[src/rtl/simon_pkt_out_if.sv]
// simon_pkt_out_if: core-result handshake plus packet FIFO output port.
// slave is the packetiser's view, master is the core/consumer side.
interface simon_pkt_out_if #(
   parameter int N = 48,
   parameter int BLOCKS = 2,
   parameter int DEPTH = 4
);
   localparam int PB = 16 + 2 * BLOCKS * N;
   localparam int LW = $clog2(DEPTH + 1);

   logic                done_data_unused_guard;
   logic                doneDATA;
   logic [7:0]          infoOUT;
   logic [1:0][N-1:0]   outDATA;
   logic                readDATA;
   logic                out_donePKT;
   logic                out_readPKT;
   logic [PB-1:0]       out;
   logic [LW-1:0]       level;
   logic                err;

   assign done_data_unused_guard = 1'b0;

   modport slave (
      input  doneDATA, infoOUT, outDATA, out_readPKT,
      output readDATA, out_donePKT, out, level, err
   );

   modport master (
      output doneDATA, infoOUT, outDATA, out_readPKT,
      input  readDATA, out_donePKT, out, level, err
   );
endinterface

[src/rtl/simon_pkt_out.sv]
// simon_pkt_out: packs SIMON result blocks into packets held in a DEPTH-entry FIFO.
// Define SIMON_OUT_CHECK_EN to drop packets with a bad mode/direction and flag err.
module simon_pkt_out #(
   parameter int N = 48,
   parameter int BLOCKS = 2,
   parameter int DEPTH = 4,
   parameter int MODE = 4'h3
) (
   input logic            clk,
   input logic            nR,
   simon_pkt_out_if.slave bus
);
   localparam int PB = 16 + 2 * BLOCKS * N;
   localparam int BW = $clog2(BLOCKS + 1);
   localparam int AW = $clog2(DEPTH);
   localparam int LW = $clog2(DEPTH + 1);
   localparam logic [BW-1:0] LAST = BW'(BLOCKS - 1);

   if (N % 8 != 0 || BLOCKS < 1 || DEPTH < 2 || (DEPTH & (DEPTH - 1)) != 0 ||
       MODE < 0 || MODE > 15) begin : g_bad_cfg
      $error("simon_pkt_out: illegal parameters");
   end

   typedef enum logic [1:0] {IDLE, COLLECT, PUSH} state_t;

   state_t                     st, nxt;
   logic [7:0]                 info_q, cur_info, count;
   logic [BW-1:0]              b, idx;
   logic [2*BLOCKS-1:0][N-1:0] words;
   logic [N-1:0]               lo, hi;
   logic [AW-1:0]              wp, rp;
   logic [LW-1:0]              lvl;
   logic [PB-1:0]              mem [DEPTH];
   logic                       rd, full, can_cap, cap, push, pop, first, bad;

   assign full    = lvl == LW'(DEPTH);
   assign can_cap = bus.doneDATA & ~rd & ~full;
   assign pop     = (lvl != '0) & bus.out_readPKT;
   assign idx     = (st == IDLE) ? '0 : b;

   always_ff @(posedge clk or negedge nR) begin
      if (!nR) st <= IDLE;
      else     st <= nxt;
   end

   always_comb begin
      nxt      = st;
      cap      = 1'b0;
      first    = 1'b0;
      push     = 1'b0;
      cur_info = info_q;
      unique case (st)
         IDLE: begin
            cur_info = bus.infoOUT;
            cap      = can_cap;
            first    = can_cap;
            if (can_cap)
               nxt = (bus.infoOUT[7] && BLOCKS > 1) ? COLLECT : PUSH;
         end
         COLLECT: begin
            cap = can_cap;
            if (can_cap && b == LAST) nxt = PUSH;
         end
         PUSH: begin
            push = ~bad;
            nxt  = IDLE;
         end
         default: nxt = IDLE;
      endcase
   end

   // word[2b] takes the unswapped upper word; key packets carry no data
   always_comb begin
      lo = cur_info[6] ? bus.outDATA[0] : bus.outDATA[1];
      hi = cur_info[6] ? bus.outDATA[1] : bus.outDATA[0];
      if (cur_info[5]) begin
         lo = '0;
         hi = '0;
      end
   end

   always_ff @(posedge clk or negedge nR) begin
      if (!nR) begin
         rd     <= 1'b0;
         info_q <= '0;
         b      <= '0;
         words  <= '0;
         count  <= '0;
      end else begin
         rd <= cap;
         if (st == PUSH) begin
            words <= '0;
            b     <= '0;
            if (!bad) count <= count + 8'd1;
         end
         if (cap) begin
            if (st == IDLE) begin
               info_q <= bus.infoOUT;
               b      <= BW'(1);
            end else begin
               b <= b + BW'(1);
            end
            for (int i = 0; i < BLOCKS; i++) begin
               if (idx == BW'(i)) begin
                  words[2*i]   <= lo;
                  words[2*i+1] <= hi;
               end
            end
         end
      end
   end

   always_ff @(posedge clk) begin
      if (push) mem[wp] <= {info_q, count, words};
   end

   always_ff @(posedge clk or negedge nR) begin
      if (!nR) begin
         wp  <= '0;
         rp  <= '0;
         lvl <= '0;
      end else begin
         if (push) wp <= wp + AW'(1);
         if (pop)  rp <= rp + AW'(1);
         unique case ({push, pop})
            2'b10:   lvl <= lvl + LW'(1);
            2'b01:   lvl <= lvl - LW'(1);
            default: lvl <= lvl;
         endcase
      end
   end

`ifdef SIMON_OUT_CHECK_EN
   logic bad_q, err_q, bad_now;

   assign bad_now = (bus.infoOUT[3:0] != 4'(MODE)) | ~bus.infoOUT[4];

   always_ff @(posedge clk or negedge nR) begin
      if (!nR) begin
         bad_q <= 1'b0;
         err_q <= 1'b0;
      end else if (first) begin
         bad_q <= bad_now;
         if (bad_now) err_q <= 1'b1;
      end
   end

   assign bad     = bad_q;
   assign bus.err = err_q;
`else
   assign bad     = 1'b0;
   assign bus.err = 1'b0;
`endif

   assign bus.readDATA    = rd;
   assign bus.out_donePKT = lvl != '0;
   assign bus.level       = lvl;
   assign bus.out         = (lvl != '0) ? mem[rp] : '0;
endmodule

[src/flat_wrapper.sv]
// flat-port wrapper written by rule: the top's interface ports become plain ports
module simon_pkt_out_flat 
#(
   parameter int N = 48,
   parameter int BLOCKS = 2,
   parameter int DEPTH = 4,
   parameter int MODE = 4'h3
)
  (clk, nR, bus_doneDATA, bus_infoOUT, bus_outDATA, bus_out_readPKT, bus_readDATA, bus_out_donePKT, bus_out, bus_level, bus_err);
  simon_pkt_out_if #(.N(N), .BLOCKS(BLOCKS), .DEPTH(DEPTH)) bus_i ();
  input logic clk;
  input logic nR;
  input wire logic [$bits(bus_i.doneDATA)-1:0] bus_doneDATA;
  input wire logic [$bits(bus_i.infoOUT)-1:0] bus_infoOUT;
  input wire logic [$bits(bus_i.outDATA)-1:0] bus_outDATA;
  input wire logic [$bits(bus_i.out_readPKT)-1:0] bus_out_readPKT;
  output wire logic [$bits(bus_i.readDATA)-1:0] bus_readDATA;
  output wire logic [$bits(bus_i.out_donePKT)-1:0] bus_out_donePKT;
  output wire logic [$bits(bus_i.out)-1:0] bus_out;
  output wire logic [$bits(bus_i.level)-1:0] bus_level;
  output wire logic [$bits(bus_i.err)-1:0] bus_err;
  assign bus_i.doneDATA = bus_doneDATA;
  assign bus_i.infoOUT = bus_infoOUT;
  assign bus_i.outDATA = bus_outDATA;
  assign bus_i.out_readPKT = bus_out_readPKT;
  assign bus_readDATA = bus_i.readDATA;
  assign bus_out_donePKT = bus_i.out_donePKT;
  assign bus_out = bus_i.out;
  assign bus_level = bus_i.level;
  assign bus_err = bus_i.err;
  simon_pkt_out #(.N(N), .BLOCKS(BLOCKS), .DEPTH(DEPTH), .MODE(MODE)) u_core (.clk(clk), .nR(nR), .bus(bus_i));
endmodule
[config.mk]
export PLATFORM = asap7
export DESIGN_NAME = simon_pkt_out_flat
export DESIGN_NICKNAME = d
export VERILOG_FILES = /design/src/rtl/simon_pkt_out_if.sv /design/src/rtl/simon_pkt_out.sv /design/src/flat_wrapper.sv
export SDC_FILE = /design/constraint.sdc
export NUM_CORES = 1
export LEC_CHECK = 0
export BUFFER_PORTS_ARGS = -buffer_cell BUFx2_ASAP7_75t_R
export CAP_MARGIN = 15
export CORE_MARGIN = 1
export CORE_UTILIZATION = 56
export CORNER = WC
export DETAILED_ROUTE_END_ITERATION = 8
export PLACE_DENSITY = 0.88
export SKIP_LAST_GASP = 1
export SLEW_MARGIN = 20
export SYNTH_ARGS = -nofsm -noshare
export SYNTH_HDL_FRONTEND = slang
export SYNTH_SLANG_ARGS = --single-unit
[constraint.sdc]
# times in ps, capacitances in fF
create_clock -name clk -period 445 [get_ports clk]
set_input_delay 44.5 -clock clk [delete_from_list [all_inputs] [get_ports clk]]
set_output_delay 44.5 -clock clk [all_outputs]
set_load 2 [all_outputs]
[asap7_excerpts/config.mk]
# Excerpt of asap7/config.mk
# A value set with ?= is a default, which the design's own settings replace.
export DONT_USE_CELLS          = *x1p*_ASAP7* *xp*_ASAP7*
export DONT_USE_CELLS          += SDF* ICG*
export IO_PLACER_H             ?= M4
export IO_PLACER_V             ?= M5
export MIN_ROUTING_LAYER       ?= M2
export MIN_CLK_ROUTING_LAYER   ?= M4
export MAX_ROUTING_LAYER       ?= M7
[asap7_excerpts/tech.lef]
# Excerpt of asap7/lef/asap7_tech_1x_201209.lef
LAYER M1
  TYPE ROUTING ;
  DIRECTION VERTICAL ;
  PITCH 0.036 ;
  WIDTH 0.018 ;
END M1
LAYER M2
  TYPE ROUTING ;
  DIRECTION HORIZONTAL ;
  WIDTH 0.018 ;
  PITCH 0.045 0.036 ;
END M2
LAYER M3
  TYPE ROUTING ;
  DIRECTION VERTICAL ;
  PITCH 0.036 ;
  WIDTH 0.018 ;
END M3
LAYER M4
  TYPE ROUTING ;
  DIRECTION HORIZONTAL ;
  PITCH 0.048 ;
  WIDTH 0.024 ;
END M4
LAYER M5
  TYPE ROUTING ;
  DIRECTION VERTICAL ;
  PITCH 0.048 ;
  WIDTH 0.024 ;
END M5
LAYER M6
  TYPE ROUTING ;
  DIRECTION HORIZONTAL ;
  PITCH 0.064 ;
  WIDTH 0.032 ;
END M6
LAYER M7
  TYPE ROUTING ;
  DIRECTION VERTICAL ;
  PITCH 0.064 ;
  WIDTH 0.032 ;
  TYPE ROUTING ;
  DIRECTION VERTICAL ;
END M7
# Excerpt of asap7/lef/asap7sc7p5t_28_R_1x_220121a.lef
SITE asap7sc7p5t
  CLASS CORE ;
  SIZE 0.054 BY 0.270 ;
END asap7sc7p5t
[asap7_excerpts/setRC.tcl]
# Excerpt of asap7/setRC.tcl
# kohm/um and fF/um, for estimates until the routed wires are extracted.
set_layer_rc -layer M2 -resistance 4.62311E-02 -capacitance 1.84542E-01
set_layer_rc -layer M3 -resistance 3.63251E-02 -capacitance 1.53955E-01
set_layer_rc -layer M4 -resistance 2.03083E-02 -capacitance 1.89434E-01
set_layer_rc -layer M5 -resistance 1.93005E-02 -capacitance 1.71593E-01
set_layer_rc -layer M6 -resistance 1.18619E-02 -capacitance 1.76146E-01
set_layer_rc -layer M7 -resistance 1.25311E-02 -capacitance 1.47030E-01
set_wire_rc -signal -resistance 3.23151E-02 -capacitance 1.73323E-01
set_wire_rc -clock -resistance 5.13971E-02 -capacitance 1.44549E-01
[asap7_excerpts/cells.lib]
/* An excerpt, not the whole library; the values are those that the flow read. Cells: for some kinds
   of gate, the type with the most instances after synthesis of the first run. It also covers part
   of the worst setup path after layout of the first run. Some of that path's arcs have their delay
   table, with only the index points near the path's slews and loads. Of an arc's conditions, only
   those that set its delay on the path are kept. Further tables are examples, with their first few
   index points only. Units and nominal conditions, the same in each file, are given once.
   Everything else is left out. */
/* asap7/lib/NLDM/asap7sc7p5t_INVBUF_RVT_SS_nldm_220122.lib.gz */
library (asap7sc7p5t_INVBUF_RVT_SS_nldm_211120) {
  delay_model : table_lookup;
  capacitive_load_unit (1,ff);
  leakage_power_unit : "1pW";
  time_unit : "1ps";
  voltage_unit : "1V";
  nom_temperature : 100;
  nom_voltage : 0.63;
  operating_conditions (PVT_0P63V_100C) {
    process : 1;
    temperature : 100;
    voltage : 0.63;
  }
  lu_table_template (delay_template_7x7_x1) {
    variable_1 : input_net_transition;
    variable_2 : total_output_net_capacitance;
  }
  cell (BUFx16f_ASAP7_75t_R) {
    area : 0.32076;
    pin (Y) {
      direction : output;
      function : "A";
      timing () {
        related_pin : "A";
        timing_sense : positive_unate;
        timing_type : combinational;
        cell_rise (delay_template_7x7_x1) {
          index_1 ("20, 40, 80, 160");
          index_2 ("23.04, 46.08");
          values ( \
            "37.8355, 48.1727", \
            "44.8401, 55.1821", \
            "55.8345, 66.3471", \
            "70.9935, 81.7401" \
          );
        }
      }
    }
    pin (A) {
      direction : input;
      capacitance : 2.1762;
    }
  }
  cell (BUFx6f_ASAP7_75t_R) {
    area : 0.1458;
    pin (Y) {
      direction : output;
      function : "A";
      timing () {
        related_pin : "A";
        timing_sense : positive_unate;
        timing_type : combinational;
        cell_rise (delay_template_7x7_x1) {
          index_1 ("20, 40");
          index_2 ("11.52, 23.04");
          values ( \
            "36.5101, 49.2132", \
            "43.1712, 55.8653" \
          );
        }
      }
    }
    pin (A) {
      direction : input;
      capacitance : 1.11924;
    }
  }
  cell (INVx1_ASAP7_75t_R) {
    area : 0.04374;
    leakage_power () {
      value : 707.158;
    }
    pin (Y) {
      direction : output;
      function : "!A";
    }
    pin (A) {
      direction : input;
      capacitance : 0.578766;
    }
  }
}
/* asap7/lib/NLDM/asap7sc7p5t_OA_RVT_SS_nldm_211120.lib.gz */
library (asap7sc7p5t_OA_RVT_SS_nldm_211120) {
  lu_table_template (delay_template_7x7_x1) {
    variable_1 : input_net_transition;
    variable_2 : total_output_net_capacitance;
  }
  cell (OA211x2_ASAP7_75t_R) {
    area : 0.11664;
    pin (Y) {
      direction : output;
      function : "(A1 * B * C) + (A2 * B * C)";
      timing () {
        related_pin : "B";
        timing_sense : positive_unate;
        timing_type : combinational;
        when : "(A1 * A2 * C)";
        cell_fall (delay_template_7x7_x1) {
          index_1 ("20, 40");
          index_2 ("1.44, 2.88, 5.76");
          values ( \
            "57.5715, 63.7942, 73.5612", \
            "64.5959, 70.8144, 80.6286" \
          );
        }
      }
    }
    pin (A1) {
      direction : input;
      capacitance : 0.452518;
    }
    pin (A2) {
      direction : input;
      capacitance : 0.481403;
    }
    pin (B) {
      direction : input;
      capacitance : 0.364942;
    }
    pin (C) {
      direction : input;
      capacitance : 0.375156;
    }
  }
  cell (OA21x2_ASAP7_75t_R) {
    area : 0.10206;
    leakage_power () {
      value : 2495.68;
    }
    pin (Y) {
      direction : output;
      function : "(A1 * B) + (A2 * B)";
      timing () {
        related_pin : "A1";
        timing_sense : positive_unate;
        timing_type : combinational;
        cell_fall (delay_template_7x7_x1) {
          index_1 ("20, 40");
          index_2 ("1.44, 2.88");
          values ( \
            "39.8877, 45.1951", \
            "44.634, 49.9064" \
          );
        }
      }
    }
    pin (A1) {
      direction : input;
      capacitance : 0.513005;
    }
    pin (A2) {
      direction : input;
      capacitance : 0.542924;
    }
    pin (B) {
      direction : input;
      capacitance : 0.531608;
    }
  }
}
/* asap7/lib/NLDM/asap7sc7p5t_SEQ_RVT_SS_nldm_220123.lib */
library (asap7sc7p5t_SEQ_RVT_SS_nldm_220123) {
  lu_table_template (delay_template_7x7) {
    variable_1 : input_net_transition;
    variable_2 : total_output_net_capacitance;
  }
  power_lut_template (passive_power_template_7x1) {
    variable_1 : input_transition_time;
  }
  cell (DFFASRHQNx1_ASAP7_75t_R) {
    area : 0.37908;
    pin (QN) {
      direction : output;
      function : "IQN";
      timing () {
        related_pin : "CLK";
        timing_sense : non_unate;
        timing_type : rising_edge;
        cell_rise (delay_template_7x7) {
          index_1 ("20, 40");
          index_2 ("0.72, 1.44, 2.88");
          values ( \
            "80.9714, 89.1247, 102.605", \
            "87.9139, 96.0466, 109.524" \
          );
        }
      }
    }
    pin (CLK) {
      direction : input;
      capacitance : 0.433982;
    }
    pin (D) {
      direction : input;
      capacitance : 0.527811;
    }
    pin (RESETN) {
      direction : input;
      capacitance : 0.704025;
    }
    pin (SETN) {
      direction : input;
      capacitance : 1.02641;
    }
    ff (IQN,IQNN) {
      clear : "!SETN";
      clocked_on : "CLK";
      next_state : "!D";
      preset : "!RESETN";
    }
  }
  cell (DFFHQNx1_ASAP7_75t_R) {
    area : 0.2916;
    leakage_power () {
      value : 3148.24;
    }
    pin (QN) {
      direction : output;
      function : "IQN";
    }
    pin (CLK) {
      direction : input;
      capacitance : 0.446638;
      internal_power () {
        when : "(!D * !QN)";
        fall_power (passive_power_template_7x1) {
          index_1 ("5, 10");
          values ( \
            "0.451302, 0.449199" \
          );
        }
      }
    }
    pin (D) {
      direction : input;
      capacitance : 0.524726;
    }
    ff (IQN,IQNN) {
      clocked_on : "CLK";
      next_state : "!D";
    }
  }
}
/* asap7/lib/NLDM/asap7sc7p5t_SIMPLE_RVT_SS_nldm_211120.lib.gz */
library (asap7sc7p5t_SIMPLE_RVT_SS_nldm_211120) {
  lu_table_template (delay_template_7x7_x1) {
    variable_1 : input_net_transition;
    variable_2 : total_output_net_capacitance;
  }
  cell (NAND2x1_ASAP7_75t_R) {
    area : 0.08748;
    leakage_power () {
      value : 1019.9;
    }
    pin (Y) {
      direction : output;
      function : "(!A) + (!B)";
      timing () {
        related_pin : "B";
        timing_sense : negative_unate;
        timing_type : combinational;
        cell_fall (delay_template_7x7_x1) {
          index_1 ("40, 80");
          index_2 ("0.72, 1.44");
          values ( \
            "17.6222, 22.6604", \
            "22.5577, 29.4689" \
          );
        }
      }
    }
    pin (A) {
      direction : input;
      capacitance : 0.924899;
    }
    pin (B) {
      direction : input;
      capacitance : 0.924444;
    }
  }
}
The excerpt's cells in the synthesized netlist of the first run
{"lib_cell": "NAND2x1", "count": 838, "area_um2": 73.308}
{"lib_cell": "DFFHQNx1", "count": 832, "area_um2": 242.611}
{"lib_cell": "OA21x2", "count": 630, "area_um2": 64.298}
{"lib_cell": "INVx1", "count": 621, "area_um2": 27.163}
{"lib_cell": "OA211x2", "count": 420, "area_um2": 48.989}
{"lib_cell": "DFFASRHQNx1", "count": 220, "area_um2": 83.398}
{"lib_cell": "BUFx6f", "count": 4, "area_um2": 0.583}
{"lib_cell": "other types (25)", "count": 2264, "area_um2": 211.920}
{"lib_cell": "total", "count": 5829, "area_um2": 752.270}

Worst setup path after layout of the first run, arc by arc
Loads are pin plus wire capacitance. Wire resistance can move a delay away from a plain table lookup.
{"block": "layout_path_start", "kind": "register -> output", "launch_clock_arrival_ps": 158.1}
{"lib_cell": "DFFASRHQNx1", "pins": "CLK->QN", "edge_in_out": "rise->rise", "wire_delay_in_ps": 0.0, "input_slew_ps": 26.4, "fanout": 1, "load_fF": 1.18, "cell_delay_ps": 88.4}
{"lib_cell": "BUFx6f", "pins": "A->Y", "edge_in_out": "rise->rise", "wire_delay_in_ps": 0.1, "input_slew_ps": 36.9, "fanout": 6, "load_fF": 12.57, "cell_delay_ps": 42.6}
{"lib_cell": "BUFx6f", "pins": "A->Y", "edge_in_out": "rise->rise", "wire_delay_in_ps": 1.1, "input_slew_ps": 37.8, "fanout": 6, "load_fF": 14.07, "cell_delay_ps": 43.6}
{"lib_cell": "BUFx16f", "pins": "A->Y", "edge_in_out": "rise->rise", "wire_delay_in_ps": 4.2, "input_slew_ps": 44.1, "fanout": 44, "load_fF": 36.54, "cell_delay_ps": 44.5}
{"lib_cell": "NAND2x1", "pins": "B->Y", "edge_in_out": "rise->fall", "wire_delay_in_ps": 16.0, "input_slew_ps": 68.5, "fanout": 1, "load_fF": 0.58, "cell_delay_ps": 19.9}
{"lib_cell": "OA211x2", "pins": "B->Y", "edge_in_out": "fall->fall", "wire_delay_in_ps": 0.1, "input_slew_ps": 22.3, "fanout": 1, "load_fF": 0.60, "cell_delay_ps": 54.8}
{"lib_cell": "OA21x2", "pins": "A1->Y", "edge_in_out": "fall->fall", "wire_delay_in_ps": 0.0, "input_slew_ps": 20.1, "fanout": 1, "load_fF": 1.89, "cell_delay_ps": 41.4}
{"lib_cell": "BUFx2", "pins": "A->Y", "edge_in_out": "fall->fall", "wire_delay_in_ps": 0.6, "input_slew_ps": 20.5, "fanout": 1, "load_fF": 2.58, "cell_delay_ps": 36.6}
{"block": "layout_path_end", "arrival_ps": 552.3, "t_required_ps": 400.5, "path_slack_ps": -151.8}

==> results.cfg, run 1 <==
[layout]
mostFrequentLayoutCell = NAND2x1
drive_gt1_share_pct = 38.2
final_nets = 6307
final_cell_mix = NAND2x1, DFFHQNx1, OA21x2
finish.utilization_pct = 61.7
fillers = 5830
area_growth_pct = 9.47
n_antenna_cell = 0
fin_area_um2 = 824

[logic_synthesis]
synth_comb_area_leader = compound AO/OA/AOI/OAI gates
synthAdderAreaFrac_pct = 0
synthTopCellsByArea = DFFHQNx1, DFFASRHQNx1, NAND2x1, OA21x2, OA211x2
syn-cell-area_um2 = 752
ys_ff_latch = 1052
ys_types = 32
synth_warnings = 1
synth_cells = 5829
synth_area_leader_cell = DFFHQNx1
avgSynthCellArea_um2 = 0.129
yosysTopAreaCellShare_pct = 32.3
yosys.area_share.simple_pct = 20.9
synth_compound_area_share_pct = 24.7
synth-xor-area-share_pct = 0.320
seq_area_frac_synth_pct = 43.3

[timing]
slew_violations = 0
worstMarginPinSlew_ps = 217
skew_ps = 17.4
setup_viol = 775
hold_viol = 0
period_share_pct = 134
rsz0062_at_grt = true
fmaxAchievable_mhz = 1680
period_needed_ps = 597
relSlewSlack_pct = 32.3
fin_setup_tns_ps = -37211
setup_ws_ps = -152

[worst_setup_path]
cpMaxStageDelayCell = DFFASRHQNx1
crit_path_cell_trace = BUFx6f, BUFx6f, BUFx16f, NAND2x1, OA211x2, OA21x2, BUFx2
slowest_delay_ps = 88
cp_max_fo = 44
r2r_setup_slack_ps = -47
reg2reg_to = u_core.words[37]
arrival_ps = 552
cp-start-kind = flop
r2r_start = u_core.st[0]
cpMostUsedCell = BUFx6f
ff2ff_path_depth = 5
endpoint_kind = output pin
crit_type = reg -> out
required_ps = 401

[placement]
hpwl_mm = 13.1
place_area_um2 = 776
gp_congestion = 0.607
io_buffers = 320

[grt]
grt_max_degree = 81
grt_pass1_vias = 48100
grt_pass1_wl_mm = 27.6
grt_overflow = 0
groute.usage.overall_pct = 14.6

[routing]
drc_errors = 0
ant_nets = 0
drt-initial-drc-count = 1757
vias = 55100
wl_per_cell_um = 2.87
drt-total-wl_mm = 18.9
first_pass_iters = 5
vias_per_cell = 8.37

[clock_tree]
clkTransAtPathRegs_ps = 26
cts_sinks = 1052
clk_path_buf_depth = 3
clkLatencyLatePin_ps = 159
cts_tree = done
h-tree-depth = 2
cts_buffers = 55
cts.root.buffer_cell = BUFx8

[floorplan]
io-pin-count = 322
die_y_um = 38.7
die_w_um = 38.7
dieArea_um2 = 1490
start_util_pct = 56.4
rows = 135
coreArea_um2 = 1330

[power_and_ir_drop]
ir_worst_vdd_mv = 6.16
cellPowerDensity_nw_per_um2 = 15700
power_leakage_nw = 9930

[outcome]
status = complete, but fails checks
violations = negative setup slack

[min_path]
min_path_type = in -> async

[run]
max-cap-violations = 0
-- kinds of logic after synthesis --
| family | count (synthesis) |
|---|---|
| XOR/XNOR | 15 |
| other | 2 |
| AND/OR/NAND/NOR | 1774 |
| buffers and inverters | 1313 |
| AO/OA/AOI/OAI | 1673 |
| flip-flops | 1052 |
-- area by class of cell --
| class | instances | area (um2) | area share, % |
|---|---|---|---|
| tie cells | 221 | 9.67 | 1.17 |
| clock buffers | 80 | 21.6 | 2.62 |
| repair buffers | 786 | 81.4 | 9.88 |
| clock inverters | 23 | 2.45 | 0.297 |
| well taps | 338 | 9.86 | 1.20 |
| flip-flops and latches | 1052 | 326 | 39.6 |
| multi-input cells | 3462 | 345 | 41.9 |
| inverters | 621 | 27.4 | 3.33 |
-- registers in the layout, summed over array words and instances (netlist names) --
name,flops
u_core.b,2
u_core.bus.level,3
u_core.bus.readDATA,1
u_core.count,8
u_core.info_q,8
u_core.mem,832
u_core.rp,2
u_core.st,2
u_core.words,192
u_core.wp,2
-- power breakdown --
part	total (mW)	internal (mW)	switching, mW	leakage, nW
registers	4.93	4.06	0.868	3050
clock network	1.60	0.823	0.781	498
logic	6.37	3.34	3.03	6380
total	12.9	8.22	4.68	9930
-- how the worst max path moves through the flow --
stage                              startpoint                 to  slack, ps
final                            u_core.rp[0]       bus_out[192]       -152
after global routing             u_core.rp[0]        bus_out[17]       -170
after CTS                        u_core.rp[0]        bus_out[91]       -153
after detailed placement         u_core.st[1]   u_core.words[88]        -14
after global placement           u_core.rp[1]       bus_out[187]        -10
after floorplan           u_core.bus.level[0]  u_core.words[151]        -11
-- cell usage after synthesis --
cell	number
XNOR2x2	7
OR4x1	98
INVx1	621
BUFx12f	5
TIELOx1	1
OR5x1	3
BUFx4f	26
TIEHIx1	1
OA21x2	630
AND2x4	1
BUFx3	78
NAND2x1	838
DFFHQNx1	832
AO21x1	11
BUFx6f	4
AND4x1	4
AOI21x1	417
BUFx2	579
OR2x2	1
AO32x1	192
AND4x2	1
OAI21x1	2
OA211x2	420
XOR2x2	8
AND2x2	422
DFFASRHQNx1	220
NAND3x1	1
NOR2x1	12
NAND2x2	1
AOI22x1	1
OR3x1	5
AND3x1	387
-- per-stage QoR --
stage	worst slack (ps)	hold slack [ps]	cells	total power [mW]
after floorplan	-11.1	16.3	6048	9.65
after global placement	-10.1	80.3	6321	10.8
after detailed placement	-14.0	78.5	6321	10.9
after CTS	-153	0.279	6566	12.7
after global routing	-170	0.554	6583	13.3
final	-152	7.85	6583	12.9
-- repair_timing --
action / CTS / global route
pin swaps: 4 / 22
hold buffers: 114 / 2
setup buffers: 16 / 5
endpoints found under the hold margin: 200 / 3
endpoints found under the setup margin: 593 / 1096
cloned: 13 / 10
-- metal layers --
| layer | up-vias | routed length, um | GRT usage [%] |
|---|---|---|---|
| M2 | 29500 | 5760 | 33.6 |
| M5 | 14 | 594 | 2.90 |
| M7 | - | 0 | 0 |
| M4 | 497 | 3350 | 5.19 |
| M3 | 5281 | 9140 | 29.6 |
| M6 | 0 | 16 | 0 |
| M1 | 19800 | - | - |
-- worst max-delay path, delay by kind of cell (launching register included) --
family	cells	cell delay, ps
buf+inv	4	167
flops	1	88
compound gates	2	96
simple gates	1	20
Power figures use the tool's default switching activity.
==> run 2, diff against run 1 <==
- BUFFER_PORTS_ARGS: -buffer_cell BUFx2_ASAP7_75t_R -> unset
- CORE_MARGIN: 1 -> unset
- CORE_UTILIZATION: 56 -> 58
- DONT_BUFFER_PORTS: unset -> 1
==> results.cfg, run 2 (same netlist as run 1, synthesis figures left out) <==
[power_and_ir_drop]
ir_worst_vdd_mv = 7.01
cellPowerDensity_nw_per_um2 = 15600
finalPower_mw = 12.9
power_leakage_nw = 10100

[clock_tree]
cts_sinks = 1052
cts_buffers = 56
h-tree-depth = 2
cts_tree = done
clk_path_buf_depth = 3
clkLatencyLatePin_ps = 166
cts.root.buffer_cell = BUFx8
clkTransAtPathRegs_ps = 25

[worst_setup_path]
crit_type = reg -> out
arrival_ps = 548
crit_path_cell_trace = BUFx6f, BUFx12f, BUFx12f, BUFx12f, NAND2x1, OA211x2, OA21x2
cpMostUsedCell = BUFx12f
required_ps = 401
cpMaxStageDelayCell = DFFASRHQNx1
r2r_start = u_core.st[1]
setup.worst_path.start = u_core.rp[0]
r2r_setup_slack_ps = -36
ff2ff_path_depth = 7
slowest_delay_ps = 102
endpoint = bus_out[110]
endpoint_kind = output pin
cp_max_fo = 8
cp-start-kind = flop
reg2reg_to = u_core.mem[0][32]

[floorplan]
coreArea_um2 = 1290
die_y_um = 38.0
rows = 133
dieArea_um2 = 1450
io-pin-count = 322
die_w_um = 38.0
start_util_pct = 58.2

[routing]
wl_per_cell_um = 3.07
vias_per_cell = 8.56
ant_nets = 0
drc_errors = 0
drt-total-wl_mm = 19.8
drt-initial-drc-count = 2058
first_pass_iters = 4
vias = 55200

[placement]
gp_congestion = 0.609
pre_cts_slack_ps = 0.856
io_buffers = 0
hpwl_mm = 13.0

[outcome]
status = complete, but fails checks
violations = negative setup slack

[timing]
skew_ps = 19.6
fmaxAchievable_mhz = 1690
relSlewSlack_pct = 35.2
hold_viol = 0
worstMarginPinSlew_ps = 207
period_share_pct = 133
period_needed_ps = 593
setup_ws_ps = -148
slew_violations = 0
rsz0062_at_grt = true
hold_ws_ps = 7.45
setup_viol = 996

[grt]
grt_pass1_vias = 47700
grt_pass1_wl_mm = 28.2
groute.usage.overall_pct = 15.5
grt_overflow = 0
grt_max_degree = 63

[layout]
top_register = u_core.mem
final_cell_mix = DFFHQNx1, NAND2x1, OA21x2
finish.utilization_pct = 64.0
final_nets = 6173
n_antenna_cell = 0
mostFrequentLayoutCell = DFFHQNx1
fillers = 5103
reg_top3 = u_core.mem (832), u_core.words (192)
area_growth_pct = 9.79
largest_register_ffs = 832
drive_gt1_share_pct = 37.0

[min_path]
worst_hold_path.num_cells = 4
min_path_type = in -> reg

[run]
max-cap-violations = 0
## run 2: cell count changes in the layout (fill, tap and decap cells not counted), moves of 2 or more
cell	delta
NAND2x2	+10
INVx8	+2
BUFx2	-181
BUFx12f	+50
INVx4	-3
INVx5	-4
BUFx5	-10
BUFx24	+5
BUFx3	-5
NAND2x1	-10
BUFx6f	+13
BUFx10	-2
## run 2: worst max-delay path, delay by kind of cell, from the launching register on
kind | cells | cell delay (ps)
buffers and inverters | 4 | 147
DFF | 1 | 102
AOI/OAI and AO/OA | 2 | 102
and+or+nand+nor | 1 | 13
## run 2: how the worst min path moves through the flow
stage                     from           endpoint  slack [ps]
2_1_floorplan               nR        u_core.b[0]          16
3_3_place_gp                nR  u_core.words[114]          49
3_5_place_dp                nR  u_core.words[114]          50
4_1_cts        bus_outDATA[24]  u_core.words[120]        0.08
5_1_grt        bus_outDATA[78]   u_core.words[30]         0.3
6_report       bus_outDATA[92]  u_core.words[188]           7
## run 2: repair_timing
action | in CTS | in global routing
hold endpoints to repair | 430 | 10
cloned | 41 | 33
setup endpoints to repair | 742 | 1155
hold buffers | 208 | 6
setup buffers | 32 | 22
pin swaps | 40 | 75
## run 2: metal layers
layer  vias up  wire (um)  GRT usage (%)  part of all wire (%)
M5          26        807           3.86                   4.1
M3        5512       9670           31.6                    49
M2       29500       5450           32.8                    28
M4         631       3860           7.78                    19
M6           0         22              0                  0.11
M1       19600          -              -                     -
M7           -          0              0                     0
## run 2: area by class of cell
type,instances,area (um2),area share [%]
Sequential cell,1052,326,39.5
Multi-Input combinational cell,3462,346,41.9
Inverter,621,27.4,3.32
Clock inverter,18,2.04,0.247
Timing Repair Buffer,649,82.0,9.92
Timing Repair inverter,2,0.233,0.0282
Clock buffer,87,23.2,2.81
Tie cell,221,9.67,1.17
Tap cell,333,9.71,1.18
## run 2: metrics by stage
step                cells  setup TNS, ps  instance area (um2)
floorplan            6048           -585                  763
global placement     6006              0                  754
detailed placement   6006              0                  754
CTS                  6391         -32646                  813
global route         6445         -48502                  826
finish               6445         -39398                  826
## run 2: where the power goes
| group | internal (mW) | leakage (nW) | switching [mW] |
|---|---|---|---|
| clock network | 0.879 | 523 | 0.784 |
| registers | 4.06 | 3050 | 0.874 |
| logic | 3.22 | 6540 | 3.07 |
| total | 8.16 | 10100 | 4.72 |
==> run 3, diff against run 2 <==
- CORE_UTILIZATION: 58 -> 64
- PLACE_DENSITY: 0.88 -> 0.91
- clock period: 445 -> 650 ps (I/O delays scaled with it)
==> results.cfg, run 3 (same netlist as run 1, synthesis figures left out) <==
[routing]
vias = 52300
wirelength_m2_mm = 4.95
route.m3.wl_mm = 8.40
drc_errors = 0
wl_per_cell_um = 2.93
ant_nets = 0
drt-total-wl_mm = 17.9
first_pass_iters = 5
drt-initial-drc-count = 1917
vias_per_cell = 8.58
routed-wl-m4_mm = 3.65

[floorplan]
die_y_um = 36.3
start_util_pct = 64.6
io-pin-count = 322
die_w_um = 36.3
coreArea_um2 = 1160
dieArea_um2 = 1320
rows = 126

[timing]
setup_viol = 0
hold_viol = 0
slew_violations = 0
period_share_pct = 99.3
skew_ps = 18.7
worstMarginPinSlew_ps = 279
rsz0062_at_grt = true
period_needed_ps = 646
relSlewSlack_pct = 12.9
fmaxAchievable_mhz = 1550

[placement]
gp_congestion = 0.599
io_buffers = 0
hpwl_mm = 11.8
place_area_um2 = 732
dp.cells = 5810

[worst_setup_path]
slowest_delay_ps = 96
cp_max_fo = 95
arrival_ps = 581
endpoint_kind = output pin
cpMaxStageDelayCell = DFFASRHQNx1
cp-start-kind = flop
r2r_setup_slack_ps = 43
ff2ff_path_depth = 5
required_ps = 585
crit_path_cell_trace = BUFx6f, BUFx8, NAND2x1, OA211x2, OA21x2
crit_type = reg -> out
reg2reg_to = u_core.words[68]
r2r_start = u_core.st[1]

[layout]
area_growth_pct = 2.35
top_register = u_core.mem
largest_register_ffs = 832
n_antenna_cell = 0
fin_area_um2 = 770
final_nets = 5841
reg_top3 = u_core.mem (832), u_core.words (192)
finish.utilization_pct = 66.1
final_cell_mix = NAND2x1, DFFHQNx1, OA21x2
drive_gt1_share_pct = 33.2
final_cells = 6093
mostFrequentLayoutCell = NAND2x1

[power_and_ir_drop]
pwr-share-comb_pct = 45.5
cellPowerDensity_nw_per_um2 = 10500
finalPower_mw = 8.12
pwr-share-clk_pct = 13.0
p_seq_share_pct = 41.5
power_leakage_nw = 8780
p_int_mw = 5.12
sw_frac_of_total_pct = 36.9
switching_power_mw = 2.99
ir_worst_vdd_mv = 4.44

[grt]
grt_pass1_vias = 45400
grt_pass1_wl_mm = 26.1
grt_overflow = 0
groute.usage.overall_pct = 15.7
grt_max_degree = 109

[min_path]
holdPathEnd = u_core.words[176]
min_path_type = in -> reg
hold_path.startpoint = bus_outDATA[80]
worst_hold_path.num_cells = 3

[clock_tree]
cts_buffers = 55
cts.root.buffer_cell = BUFx8
h-tree-depth = 2
clkTransAtPathRegs_ps = 27
clkLatencyLatePin_ps = 160
cts_tree = done
clk_path_buf_depth = 3
cts_sinks = 1052

[run]
max-cap-violations = 0

[outcome]
status = completed
-- run 3: worst max-delay path by stage --
stage,from,end,slack (ps),cells after the start
2_1_floorplan,u_core.bus.level[0],u_core.words[151],175,8
3_3_place_gp,u_core.st[0],u_core.words[58],97,6
3_5_place_dp,u_core.st[0],u_core.words[58],90,6
4_1_cts,u_core.rp[0],bus_out[68],3,5
5_1_grt,u_core.rp[0],bus_out[74],-11,5
6_report,u_core.rp[0],bus_out[67],4,5
-- run 3: worst max-delay path: cells and delay by family (launching register included) --
family	cells	cell delay, ps
flops	1	96
buf+inv	2	141
simple gates	1	26
compound gates	2	109
-- run 3: metrics by stage --
step / worst slack [ps] / setup TNS (ps) / hold WS, ps
2_1_floorplan: 175 / 0 / 36.8
3_3_place_gp: 97.0 / 0 / 75.7
6_report: 4.29 / 0 / 4.77
4_1_cts: 3.04 / 0 / 0.0818
5_1_grt: -11.5 / -275 / 0.0367
3_5_place_dp: 90.1 / 0 / 76.0
-- run 3: final cells by class --
class	count	area (um2)
clock buffer	89	21.5
sequential	1052	326
multi-input combinational	3462	345
fill	5099	395
clock inverter	12	1.17
inverter	621	27.3
timing repair inverter	1	0.0875
timing repair buffer	319	29.9
tap	316	9.21
tie	221	9.67
-- run 3: power by group through the flow --
| stage | clock [mW] | combinational [mW] | sequential [mW] |
|---|---|---|---|
| after floorplan | 0 | 3.29 | 3.31 |
| after global placement | 0 | 3.51 | 3.40 |
| after detailed placement | 0 | 3.59 | 3.42 |
| after CTS | 1.05 | 3.67 | 3.37 |
| after global routing | 1.09 | 3.85 | 3.41 |
| final | 1.06 | 3.69 | 3.37 |
-- run 3: timing repair --
action / in CTS / in global routing
cloned: 1 / 0
hold buffers: 162 / 13
pin swaps: 0 / 3
setup endpoints to repair: 166 / 118
endpoints found under the hold margin: 251 / 37
setup buffers: 3 / 0
-- run 3: routing by layer --
| metal | GRT usage (%) | vias to the layer above | part of all wire (%) |
|---|---|---|---|
| M5 | 4.49 | 49 | 4.5 |
| M2 | 33.6 | 27700 | 28 |
| M1 | - | 18900 | - |
| M4 | 8.43 | 555 | 20 |
| M7 | 0.194 | - | 0.15 |
| M3 | 30.8 | 5112 | 47 |
| M6 | 0.0424 | 4 | 0.24 |
